==> src/rtl/pipe_pkg.sv <==
// ---------------------------------------------------------------------------
// pipe_pkg
// Shared definitions for the pipeline hazard controller:
//   - datapath widths (register index, forward select, counters)
//   - hazard FSM state encoding
//   - ALU operand forwarding-select constants
//   - packed bundle of pipeline sequencing controls and its canned values
//   - helper that decides whether a writeback stage can feed a source operand
// ---------------------------------------------------------------------------
package pipe_pkg;

  localparam int unsigned REG_W       = 5;
  localparam int unsigned FWD_W       = 2;
  localparam int unsigned WAIT_CNT_W  = 8;
  localparam int unsigned STALL_CNT_W = 16;

  typedef enum logic [1:0] {
    ST_RUN        = 2'd0,
    ST_LOAD_STALL = 2'd1,
    ST_MEM_WAIT   = 2'd2
  } state_e;

  // ALU operand source selects
  localparam logic [FWD_W-1:0] FWD_REG = 2'b00;
  localparam logic [FWD_W-1:0] FWD_WB  = 2'b01;
  localparam logic [FWD_W-1:0] FWD_MEM = 2'b10;

  typedef struct packed {
    logic pc_write;
    logic ifid_write;
    logic ifid_flush;
    logic idex_bubble;
    logic pipe_hold;
  } pipe_ctrl_t;

  // Free-running pipeline: fetch and advance, nothing squashed
  localparam pipe_ctrl_t CTRL_RUN = '{
    pc_write:    1'b1,
    ifid_write:  1'b1,
    ifid_flush:  1'b0,
    idex_bubble: 1'b0,
    pipe_hold:   1'b0
  };

  // Held in reset: nothing advances and both front stages are squashed
  localparam pipe_ctrl_t CTRL_RESET = '{
    pc_write:    1'b0,
    ifid_write:  1'b0,
    ifid_flush:  1'b1,
    idex_bubble: 1'b1,
    pipe_hold:   1'b0
  };

  // A stage forwards to a source only if it writes a real (non-zero) register
  function automatic logic writes_reg(input logic             we,
                                      input logic [REG_W-1:0] rd,
                                      input logic [REG_W-1:0] rs);
    return we && (rd != '0) && (rd == rs);
  endfunction

endpackage

==> src/rtl/forward_unit.sv <==
// ---------------------------------------------------------------------------
// forward_unit
// Combinational operand-forwarding select for one ALU source operand.
// The younger MEM-stage result wins over the older WB-stage result; register
// zero is hard-wired and never forwarded.
// Ports:
//   mem_reg_write_i, mem_rd_i : MEM-stage writeback enable and destination
//   wb_reg_write_i,  wb_rd_i  : WB-stage writeback enable and destination
//   ex_rs_i                   : source register of the operand in EX
//   fwd_sel_c_o               : FWD_REG / FWD_WB / FWD_MEM (combinational)
// ---------------------------------------------------------------------------
module forward_unit
  import pipe_pkg::*;
(
  input  logic             mem_reg_write_i,
  input  logic [REG_W-1:0] mem_rd_i,
  input  logic             wb_reg_write_i,
  input  logic [REG_W-1:0] wb_rd_i,
  input  logic [REG_W-1:0] ex_rs_i,
  output logic [FWD_W-1:0] fwd_sel_c_o
);

  // Priority select: MEM, then WB, else register file
  always_comb begin
    fwd_sel_c_o = FWD_REG;
    if (writes_reg(mem_reg_write_i, mem_rd_i, ex_rs_i)) begin
      fwd_sel_c_o = FWD_MEM;
    end else if (writes_reg(wb_reg_write_i, wb_rd_i, ex_rs_i)) begin
      fwd_sel_c_o = FWD_WB;
    end
  end

endmodule

==> src/rtl/pipe_hazard_ctrl.sv <==
// ---------------------------------------------------------------------------
// pipe_hazard_ctrl
// Hazard and sequencing controller for a 5-stage in-order pipeline.
// Resolves, in priority order: data-memory wait, taken branch, load-use,
// jump. Sequencing controls and forward selects are decoded in the same
// cycle from the FSM state and the current stage inputs. Also keeps a
// saturating count of PC-stall cycles and a sticky memory-timeout flag.
// Ports:
//   CLK, RST_N                        : clock, async active-low reset
//   ID_Rs, ID_Rt, ID_Jump             : ID-stage sources and jump decode
//   EX_Rs, EX_Rt, EX_MemRead,
//   EX_BrTaken                        : EX-stage sources, load, taken branch
//   MEM_RegWrite, MEM_Rd, MEM_Req,
//   DMEM_Ready                        : MEM-stage writeback and memory handshake
//   WB_RegWrite, WB_Rd                : WB-stage writeback
//   PC_Write, IFID_Write, IFID_Flush,
//   IDEX_Bubble, Pipe_Hold            : pipeline sequencing controls
//   Fwd_A, Fwd_B                      : ALU operand source selects
//   Mem_Timeout                       : sticky data-memory timeout flag
//   Stall_Count                       : saturating count of PC-stall cycles
// ---------------------------------------------------------------------------
module pipe_hazard_ctrl
  import pipe_pkg::*;
#(
  parameter int unsigned WAIT_LIMIT = 255
) (
  input  logic                   CLK,
  input  logic                   RST_N,
  input  logic [REG_W-1:0]       ID_Rs,
  input  logic [REG_W-1:0]       ID_Rt,
  input  logic                   ID_Jump,
  input  logic [REG_W-1:0]       EX_Rs,
  input  logic [REG_W-1:0]       EX_Rt,
  input  logic                   EX_MemRead,
  input  logic                   EX_BrTaken,
  input  logic                   MEM_RegWrite,
  input  logic [REG_W-1:0]       MEM_Rd,
  input  logic                   MEM_Req,
  input  logic                   DMEM_Ready,
  input  logic                   WB_RegWrite,
  input  logic [REG_W-1:0]       WB_Rd,
  output logic                   PC_Write,
  output logic                   IFID_Write,
  output logic                   IFID_Flush,
  output logic                   IDEX_Bubble,
  output logic                   Pipe_Hold,
  output logic [FWD_W-1:0]       Fwd_A,
  output logic [FWD_W-1:0]       Fwd_B,
  output logic                   Mem_Timeout,
  output logic [STALL_CNT_W-1:0] Stall_Count
);

  state_e                 state_q, state_d;
  logic [WAIT_CNT_W-1:0]  wait_cnt_q, wait_cnt_d;
  logic                   timeout_q, timeout_d;
  logic [STALL_CNT_W-1:0] stall_cnt_q, stall_cnt_d;

  pipe_ctrl_t             ctrl_c;
  pipe_ctrl_t             ctrl_out_c;
  logic                   mem_wait_c;
  logic                   load_use_c;
  logic [FWD_W-1:0]       fwd_a_c;
  logic [FWD_W-1:0]       fwd_b_c;

  // Memory still busy with an outstanding request
  assign mem_wait_c = MEM_Req && !DMEM_Ready;

  // Load in EX feeding an ID source. The cycle after a load-use stall the
  // load has moved on and EX holds the inserted bubble, so the still-visible
  // EX fields are stale and must not re-trigger the stall.
  assign load_use_c = EX_MemRead && (EX_Rt != '0) &&
                      ((EX_Rt == ID_Rs) || (EX_Rt == ID_Rt)) &&
                      (state_q != ST_LOAD_STALL);

  // Hazard FSM state register
  always_ff @(posedge CLK or negedge RST_N) begin
    if (!RST_N) begin
      state_q <= ST_RUN;
    end else begin
      state_q <= state_d;
    end
  end

  // Next state and sequencing controls, highest-priority event first
  always_comb begin
    state_d = ST_RUN;
    ctrl_c  = CTRL_RUN;
    if (mem_wait_c) begin
      state_d           = ST_MEM_WAIT;
      ctrl_c.pc_write   = 1'b0;
      ctrl_c.ifid_write = 1'b0;
      ctrl_c.pipe_hold  = 1'b1;
    end else if (EX_BrTaken) begin
      // Wrong-path instructions in IF/ID and ID/EX are squashed; a
      // coincident load-use is moot because its consumer is discarded.
      ctrl_c.ifid_flush  = 1'b1;
      ctrl_c.idex_bubble = 1'b1;
    end else if (load_use_c) begin
      state_d            = ST_LOAD_STALL;
      ctrl_c.pc_write    = 1'b0;
      ctrl_c.ifid_write  = 1'b0;
      ctrl_c.idex_bubble = 1'b1;
    end else if (ID_Jump) begin
      ctrl_c.ifid_flush = 1'b1;
    end
  end

  // Reset overrides the decode so the front of the pipe stays squashed
  always_comb begin
    ctrl_out_c = ctrl_c;
    if (!RST_N) begin
      ctrl_out_c = CTRL_RESET;
    end
  end

  assign PC_Write    = ctrl_out_c.pc_write;
  assign IFID_Write  = ctrl_out_c.ifid_write;
  assign IFID_Flush  = ctrl_out_c.ifid_flush;
  assign IDEX_Bubble = ctrl_out_c.idex_bubble;
  assign Pipe_Hold   = ctrl_out_c.pipe_hold;

  // Operand forwarding, one unit per ALU source
  forward_unit u_fwd_a (
    .mem_reg_write_i (MEM_RegWrite),
    .mem_rd_i        (MEM_Rd),
    .wb_reg_write_i  (WB_RegWrite),
    .wb_rd_i         (WB_Rd),
    .ex_rs_i         (EX_Rs),
    .fwd_sel_c_o     (fwd_a_c)
  );

  forward_unit u_fwd_b (
    .mem_reg_write_i (MEM_RegWrite),
    .mem_rd_i        (MEM_Rd),
    .wb_reg_write_i  (WB_RegWrite),
    .wb_rd_i         (WB_Rd),
    .ex_rs_i         (EX_Rt),
    .fwd_sel_c_o     (fwd_b_c)
  );

  assign Fwd_A = RST_N ? fwd_a_c : FWD_REG;
  assign Fwd_B = RST_N ? fwd_b_c : FWD_REG;

  // Consecutive wait-cycle counter (saturating) and sticky timeout
  always_comb begin
    wait_cnt_d = '0;
    timeout_d  = timeout_q;
    if (mem_wait_c) begin
      wait_cnt_d = (wait_cnt_q == '1) ? wait_cnt_q
                                      : wait_cnt_q + WAIT_CNT_W'(1);
      if (32'(wait_cnt_d) >= WAIT_LIMIT) begin
        timeout_d = 1'b1;
      end
    end
  end

  // Saturating count of cycles in which the PC is held
  always_comb begin
    stall_cnt_d = stall_cnt_q;
    if (!ctrl_c.pc_write && (stall_cnt_q != '1)) begin
      stall_cnt_d = stall_cnt_q + STALL_CNT_W'(1);
    end
  end

  // Counter and flag registers
  always_ff @(posedge CLK or negedge RST_N) begin
    if (!RST_N) begin
      wait_cnt_q  <= '0;
      timeout_q   <= 1'b0;
      stall_cnt_q <= '0;
    end else begin
      wait_cnt_q  <= wait_cnt_d;
      timeout_q   <= timeout_d;
      stall_cnt_q <= stall_cnt_d;
    end
  end

  assign Mem_Timeout = timeout_q;
  assign Stall_Count = stall_cnt_q;

endmodule

==> config.mk <==
export PLATFORM = asap7
export DESIGN_NAME = pipe_hazard_ctrl
export DESIGN_NICKNAME = d
export VERILOG_FILES = /design/src/rtl/pipe_pkg.sv /design/src/rtl/forward_unit.sv /design/src/rtl/pipe_hazard_ctrl.sv
export SDC_FILE = /design/constraint.sdc
export NUM_CORES = 1
export LEC_CHECK = 0
export ABC_AREA = 1
export ABC_CLOCK_PERIOD_IN_PS = 350
export BUFFER_PORTS_ARGS = -buffer_cell BUFx2_ASAP7_75t_R
export CAP_MARGIN = 40
export CORE_MARGIN = 0.5
export CORE_UTILIZATION = 45
export CORNER = BC
export CTS_CLUSTER_SIZE = 25
export DETAILED_ROUTE_END_ITERATION = 8
export PLACE_DENSITY = 0.66
export REMOVE_ABC_BUFFERS = 1
export SLEW_MARGIN = 20
export SYNTH_ARGS = -nofsm -noshare
export SYNTH_HDL_FRONTEND = slang
export SYNTH_SLANG_ARGS = --single-unit
export TNS_END_PERCENT = 100
==> constraint.sdc <==
# times in ps, capacitances in fF
create_clock -name CLK -period 350 [get_ports CLK]
set_input_delay 70 -clock CLK [delete_from_list [all_inputs] [get_ports CLK]]
set_output_delay 70 -clock CLK [all_outputs]
set_load 2 [all_outputs]
==> results of run 1 <==
==> metal layers <==
metal | track usage, % | vias up | share of wire (%) | wire length (um)
M1 | - | 977 | - | -
M2 | 18.24 | 1360 | 41 | 257
M3 | 16.15 | 96 | 49 | 304
M4 | 2.111 | 47 | 5.2 | 32
M5 | 1.223 | 0 | 4.0 | 25
M6 | 0 | 0 | 0 | 0
M7 | 0 | - | 0 | 0
==> Yosys cell counts (all sizes together), types with 2 or more instances <==
| cell type | number |
|---|---|
| NOR3 | 5 |
| AND3 | 3 |
| DFFASRHQN | 27 |
| NOR2 | 27 |
| BUF | 11 |
| XNOR2 | 13 |
| OR5 | 4 |
| AO21 | 3 |
| NAND3 | 20 |
| AND2 | 5 |
| XOR2 | 33 |
| OAI21 | 24 |
| INV | 36 |
| AOI21 | 18 |
| NAND2 | 29 |
| OR4 | 2 |
==> metrics by stage <==
step | utilization (%) | cell area, um2 | std cells | hold WS, ps | setup WS, ps
global route | 55.02 | 44.21 | 417 | 28.07 | 65.59
CTS | 55.02 | 44.21 | 417 | 29.16 | 72.78
detailed placement | 54.45 | 43.75 | 413 | 37.31 | 72.86
finish | 55.02 | 44.21 | 417 | 30.02 | 73.35
global placement | 54.45 | 43.75 | 413 | 37.13 | 74.73
floorplan | - | 36.81 | 279 | 35.81 | 48.93
==> area by class of cell <==
| class | instances | area, um2 |
|---|---|---|
| Timing Repair Buffer | 68 | 5.016 |
| Tap cell | 66 | 1.925 |
| Tie cell | 27 | 1.181 |
| Fill cell | 460 | 36.14 |
| Sequential cell | 27 | 10.24 |
| Multi-Input combinational cell | 189 | 23.62 |
| Inverter | 36 | 1.779 |
| Clock buffer | 4 | 0.4520 |
==> registers in the layout, indices dropped and copies added (netlist names) <==
name	count
Mem_Timeout	1
wait_cnt_q	8
Stall_Count	16
state_q	2
==> worst register-to-register path, stage by stage, from the launching register on <==
cell	delay, ps
DFFASRHQNx1	62
OR4x2	47
NOR3x2	20
NAND2x2	15
NOR2x2	42
INVx8	27
NAND3x1	29
NAND2x2	7
==> kinds of logic after synthesis <==
family	share of synthesized area (%)
AOI/OAI and AO/OA	14.10
xor gates and xnor gates	19.80
buffers and inverters	9.215
DFF	27.41
other	0.1171
and+or+nand+nor	29.36
==> power by group through the flow <==
| stage | sequential, mW | clock [mW] | combinational [mW] |
|---|---|---|---|
| 3_3_place_gp | 0.0973 | 0 | 0.134 |
| 3_5_place_dp | 0.0973 | 0 | 0.135 |
| 5_1_grt | 0.0957 | 0.0716 | 0.140 |
| 4_1_cts | 0.0950 | 0.0690 | 0.135 |
| 2_1_floorplan | 0.0963 | 0 | 0.0983 |
| 6_report | 0.0951 | 0.0676 | 0.134 |
==> worst max-delay path by stage <==
stage	endpoint	slack (ps)	cells past startpoint
5_1_grt	IFID_Write	66	9
3_5_place_dp	IFID_Write	73	9
2_1_floorplan	IFID_Write	49	7
3_3_place_gp	PC_Write	75	9
6_report	PC_Write	73	9
4_1_cts	IFID_Write	73	9
==> metrics.md, run 1 <==
| Metric | Value |
|---|---|
| Hold Fails Final Rpt | 0 |
| CP max stage delay | ~27 ps |
| Critical path's slowest cell | XOR2x2 |
| Ys Warns | 1 |
| Htree depth | 1 |
| Leak | about 25 nW |
| Crit path time final | between 200 and 300 ps |
| Status | completed |
| Antenna cells | 0 |
| Core area | ~80 um2 |
| CTS Buf Count | 3 |
| Die Height | a little over 10 um |
| Drt drc | 0 |
| RSZ-0062 raised after global routing | false |
| Worst-Skew Late Latency | 38 ps |
| # rows | 33 |
| Leading area contributor after synthesis | DFFASRHQNx1 |
| Hold_buf cts | 0 |
| Share of cells above drive strength 1 | between 30% and 40% |
| CP Cell Sequence | BUFx2 > XOR2x2 > NOR2x1 > INVx1 > NOR2x1 > OAI21x1 > OAI21x1 > NOR2x1 > BUFx2 |
| Max frequency | around 3.6 GHz |
| Drt pass-1 iters | 2 |
| Post-cts resize count | 0 |
| Die area | roughly 100 um2 |
| Register bit total from synthesis | 27 |
| DR vias | about 2500 |
| Initial core utilization | 46.47% |
| Slew Limit Fails | 0 |
| Syn Inst Count | between 200 and 300 |
| Worst Reg-to-Reg Cells | 7 |
| Critical path endpoint category | primary output |
| CTS root buffer | BUFx2 |
| Setup TNS | 0 ps |
| Synth async-reset ratio | 100.0% |
| Area share of the largest cell type after synthesis | ~27% |
| Average routed wire per standard cell | around 1.5 um |
| Total power | 297.1 uW |
| Buffers from clock root to sink, at most | 2 |
| GPL Wtd Cong | 0.5300 |
| Switching share of total power | 38.59% |
| Sequential-to-total area share from yosys stat | between 20 and 30% |
| Io pins | 65 |
| Post-CTS Setup Inserts | 0 |
| Worst Path Arrival | ~210 ps |
| Hold WC Path Type | in2async |
| Commonest non-fill, non-tap cell in the layout | BUFx2 |
| Capturing point of the worst reg2reg path | Stall_Count[7] |
| P_sw | 114.7 uW |
| RR Startpoint | Stall_Count[0] |
| Most common cell on crit path | NOR2x1 |
| Final Routed Wirelength | roughly 620 um |
| Die width | roughly 10 um |
| Port Buffers | 64 |
| CP startpoint | EX_Rt[2] |
| Setup violators final | 0 |
| Total track usage | under 10% |
| Most used DFF post-synth | DFFASRHQNx1 |
| Sequential Power Share | about a third |
| Combinational cell fraction of total power | approximately 45% |
| Reg2Reg Setup Slack | 98 ps |
| Antenna Nets Post-Route | 0 |
| Period utilisation layout | 79.04% |
| Vias/cell | roughly 6 |
| Crit-path leading delay family | buffers and inverters |
| Area Growth Syn to Fin | 18.39% |
| Largest net degree at the start of global routing | 20 |
| CTS Sinks | 27 |
| Vias in the first global route | around 2500 |
| CP Buf/Inv Count | 3 |
| Mean Syn Cell Area | 0.1414 um2 |
| Max Cap Viol | 0 |
| CTS tree | built |
| Count of different cell masters after synthesis | 34 |
| Nets | between 300 and 400 |
| Peak VDD IR | between 2 and 3 mV |
| Detailed Route Iter0 Violations | between 60 and 70 |
| Worst-margin pin slew | roughly 90 ps |
| Clock Skews | between 3 and 4 ps |
| Most frequent cells in the layout | BUFx2, XOR2x2, INVx1 |
| Slew margin rel. | around 71% |
| WP data required | 280 ps |
| Crit Path Class | in2out |
| Grt ovf | 0 |
| Hpwl dp | 502.1 um |
| First-pass GRT wire length | between 1000 and 1500 um |
| CP startpoint kind | input pin |
| Power per Cell Area | a little under 7000 nW/um2 |
| Int Power | ~180 uW |
| Mapped cell area | approximately 37 um2 |
| Synth area leaders | DFFASRHQNx1, XOR2x2, NAND3x1, OAI21x1, NAND2x1 |
| Clk pwr share | about 23% |
| Crit path max fanout | 6 |
| Clock transition at path regs | 33 ps |
(Power assumes the default switching activity.)
==> run 2: changes to the inputs <==
Settings changed: ABC_AREA 1 to 0, ABC_CLOCK_PERIOD_IN_PS 350 to 270, PLACE_DENSITY 0.66 to 0.69.
Clock period 350 ps to 270 ps, I/O delays scaled along.
==> run 2 against run 1 <==
Core utilization up 4.9 points. Sequential power up 120%. Sequential cell count unchanged. Critical path depth down 2. Cell count down 20%. Design area down 21%. Wire length down 22%. Worst hold slack worse by 11 ps. Power up 64%. Clock skew up 0.88 ps. Register-to-register slack worse by 66 ps.
==> metrics.md, run 2 <==
| Metric | Value |
|---|---|
| Synth area leaders | DFFASRHQNx1, XNOR2x2, OA21x2, INVx1, XNOR2x1 |
| Die width | 8.773 um (-13%) |
| Post-cts resize count | 0 (unchanged) |
| Die area | 76.97 um2 (-25%) |
| Critical path endpoint category | primary output |
| Drt pass-1 iters | 3 (+1) |
| Hpwl dp | 399.4 um (-20%) |
| Leak | 20.60 nW (-17%) |
| Io pins | 65 (unchanged) |
| CP Cell Sequence | BUFx2 > OR5x1 > OA211x2 > OA211x2 > NOR2x1 > AND2x2 > BUFx2 |
| WHS | 19.06 ps (-10.96 ps) |
| Antenna Nets Post-Route | 0 (unchanged) |
| CTS tree | built |
| WL M3 | 246 um (-19%) |
| Clock transition at path regs | 36 ps (+3 ps) |
| Hold_buf cts | 0 (unchanged) |
| Grt ovf | 0 (unchanged) |
| Count of different cell masters after synthesis | 28 (-18%) |
| CTS Sinks | 27 (unchanged) |
| Post-CTS Setup Inserts | 0 (unchanged) |
| Peak VDD IR | 3.519 mV (+18%) |
| Setup TNS | 0 ps (unchanged) |
| RSZ-0062 raised after global routing | false |
| Critical path's slowest cell | OR5x1 |
| Vias/cell | 5.931 (-0.27%) |
| Antenna cells | 0 (unchanged) |
| Number of flip-flops in the largest register | 16 (unchanged) |
| WP data required | 216 ps (-64 ps) |
| Worst Path Arrival | 204 ps (-2 ps) |
| Drt drc | 0 (unchanged) |
| Max frequency | roughly 3.9 GHz |
| Largest net degree at the start of global routing | 21 (+5.0%) |
| Hold Fails Final Rpt | 0 (unchanged) |
| Initial core utilization | 46.58% (+0.11 points) |
| Clock Skews | 4.683 ps (+0.8776 ps) |
| Mapped cell area | 27.19 um2 (-27%) |
| Ys Warns | 1 (unchanged) |
| Register bit total from synthesis | 27 (unchanged) |
| Setup violators final | 0 (unchanged) |
| DR vias | 1981 (-20%) |
| Most used DFF post-synth | DFFASRHQNx1 |
| Htree depth | 1 (unchanged) |
| Top-count cell post-synth | XNOR2x2 |
| Max Cap Viol | 0 (unchanged) |
| Commonest non-fill, non-tap cell in the layout | BUFx2 |
| Worst-margin pin slew | 48.45 ps (-42.85 ps) |
| Leading area contributor after synthesis | DFFASRHQNx1 |
| Slew Limit Fails | 0 (unchanged) |
| Area share of the largest cell type after synthesis | 37.64% (+10 points) |
| # rows | 28 (-15%) |
| Mean Syn Cell Area | 0.1486 um2 (+5.1%) |
| Most frequent cells in the layout | BUFx2, XNOR2x2, DFFASRHQNx1, TIEHIx1, INVx1 |
| First-pass GRT wire length | 833 um (-19%) |
| CP startpoint kind | input pin |
| GPL Wtd Cong | 0.5531 (+4.4%) |
| Crit Path Class | in2out |
| CTS root buffer | BUFx2 |
| CP max stage delay | 33 ps (+5 ps) |
| Worst-Skew Late Latency | 39 ps (about the same) |
| Buffers from clock root to sink, at most | 2 (unchanged) |
| Vias in the first global route | 1941 (-22%) |
| Average routed wire per standard cell | 1.449 um (-2.5%) |
| CTS Buf Count | 3 (unchanged) |
| Port Buffers | 64 (unchanged) |
| Crit path max fanout | 5 (-1) |
| Period utilisation layout | 95.65% |
| Sequential-to-total area share from yosys stat | 37.64% (+10 points) |
| Area Growth Syn to Fin | 28.63% |
| Total power | 488.5 uW (+64%) |
| Syn Inst Count | 183 (-31%) |
| Routed wl M4 | 36 um (+13%) |
| Core area | 58.38 um2 (-27%) |
| Die Height | 8.773 um (-13%) |
| Synth async-reset ratio | 100.0% (unchanged) |
| Fin util | 59.92% (+4.9 points) |
| Total track usage | 8.345% (+0.55 points) |
| Final Routed Wirelength | 484 um (-22%) |
| Nets | 318 (-19%) |
| DRT M2 WL | 178 um (-31%) |
| Crit path time final | 258.3 ps |
| Slew margin rel. | 84.86% (+13 points) |
| Detailed Route Iter0 Violations | 38 (-40%) |
| Synth top cells by count | XNOR2x2, DFFASRHQNx1, INVx1 |
| Share of cells above drive strength 1 | 51.08% (+12 points) |
| Hold WC Path Type | in2async |
| Status | completed |
| Power per Cell Area | 13970 nW/um2 (+110%) |
-- run 2: cell types whose count changed after synthesis, moves of 10 or more --
cell and delta:
AOI21x1 -13, NAND2x1 -20, NAND3x1 -19, NOR2x1 -15, OA21x2 +10, OAI21x1 -23
XNOR2x2 +25, XOR2x2 -31
-- run 2: cells by family (layout without fill, tap and decap cells) --
logic type	Yosys count	count (layout)	synth area share [%]
simple gates	58	58	20.75
buf+inv	29	98	5.308
other cells	1	27	0.1609
compound gates	23	23	9.276
flops	27	27	37.64
xor+xnor	45	45	26.86
-- run 2: layout make-up --
| type | instances | area [um2] |
|---|---|---|
| Clock buffer | 3 | 0.2187 |
| Timing Repair Buffer | 67 | 4.928 |
| Inverter | 27 | 1.225 |
| Fill cell | 352 | 23.40 |
| Multi-Input combinational cell | 126 | 15.47 |
| Tie cell | 27 | 1.181 |
| Clock inverter | 1 | 0.08748 |
| Sequential cell | 27 | 10.24 |
| Tap cell | 56 | 1.633 |
-- run 2: metal layers --
layer / global-route usage (%) / up-vias / share of wire, %
M1: - / 764 / -
M2: 18.64 / 1061 / 37
M3: 16.91 / 108 / 51
M4: 2.311 / 48 / 7.4
M5: 2.864 / 0 / 4.8
M6: 0 / 0 / 0
M7: 0 / - / 0
-- run 2: final timing paths --
kind	start	endpoint	slack, ps	cells past startpoint
max	EX_Rt[4]	IFID_Write	12	7
min	RST_N	Stall_Count[9]	19	2
max reg2reg	Stall_Count[1]	Stall_Count[7]	32	6
min in group CLK	MEM_Req	wait_cnt_q[7]	35	3
max in group asynchronous	RST_N	wait_cnt_q[4]	199	3
min reg2reg	Mem_Timeout	Mem_Timeout	38	1
-- run 2: report_power, final --
part | internal [mW] | total [mW] | switching [mW]
sequential | 0.168 | 0.205 | 0.0371
combinational | 0.114 | 0.217 | 0.102
clock | 0.0180 | 0.0670 | 0.0490
total | 0.300 | 0.489 | 0.188
-- run 2: critical path: cells and delay by family --
family,cells,cell delay (ps)
compound gates,2,56
buf+inv,2,32
simple gates,3,60
-- run 2: stage by stage --
step,worst slack (ps),instance area [um2],cells
5_1_grt,6.222,34.98,334
2_1_floorplan,41.65,28.11,207
3_5_place_dp,12.02,34.67,330
3_3_place_gp,12.77,34.67,330
6_report,11.75,34.98,334
4_1_cts,11.61,34.98,334
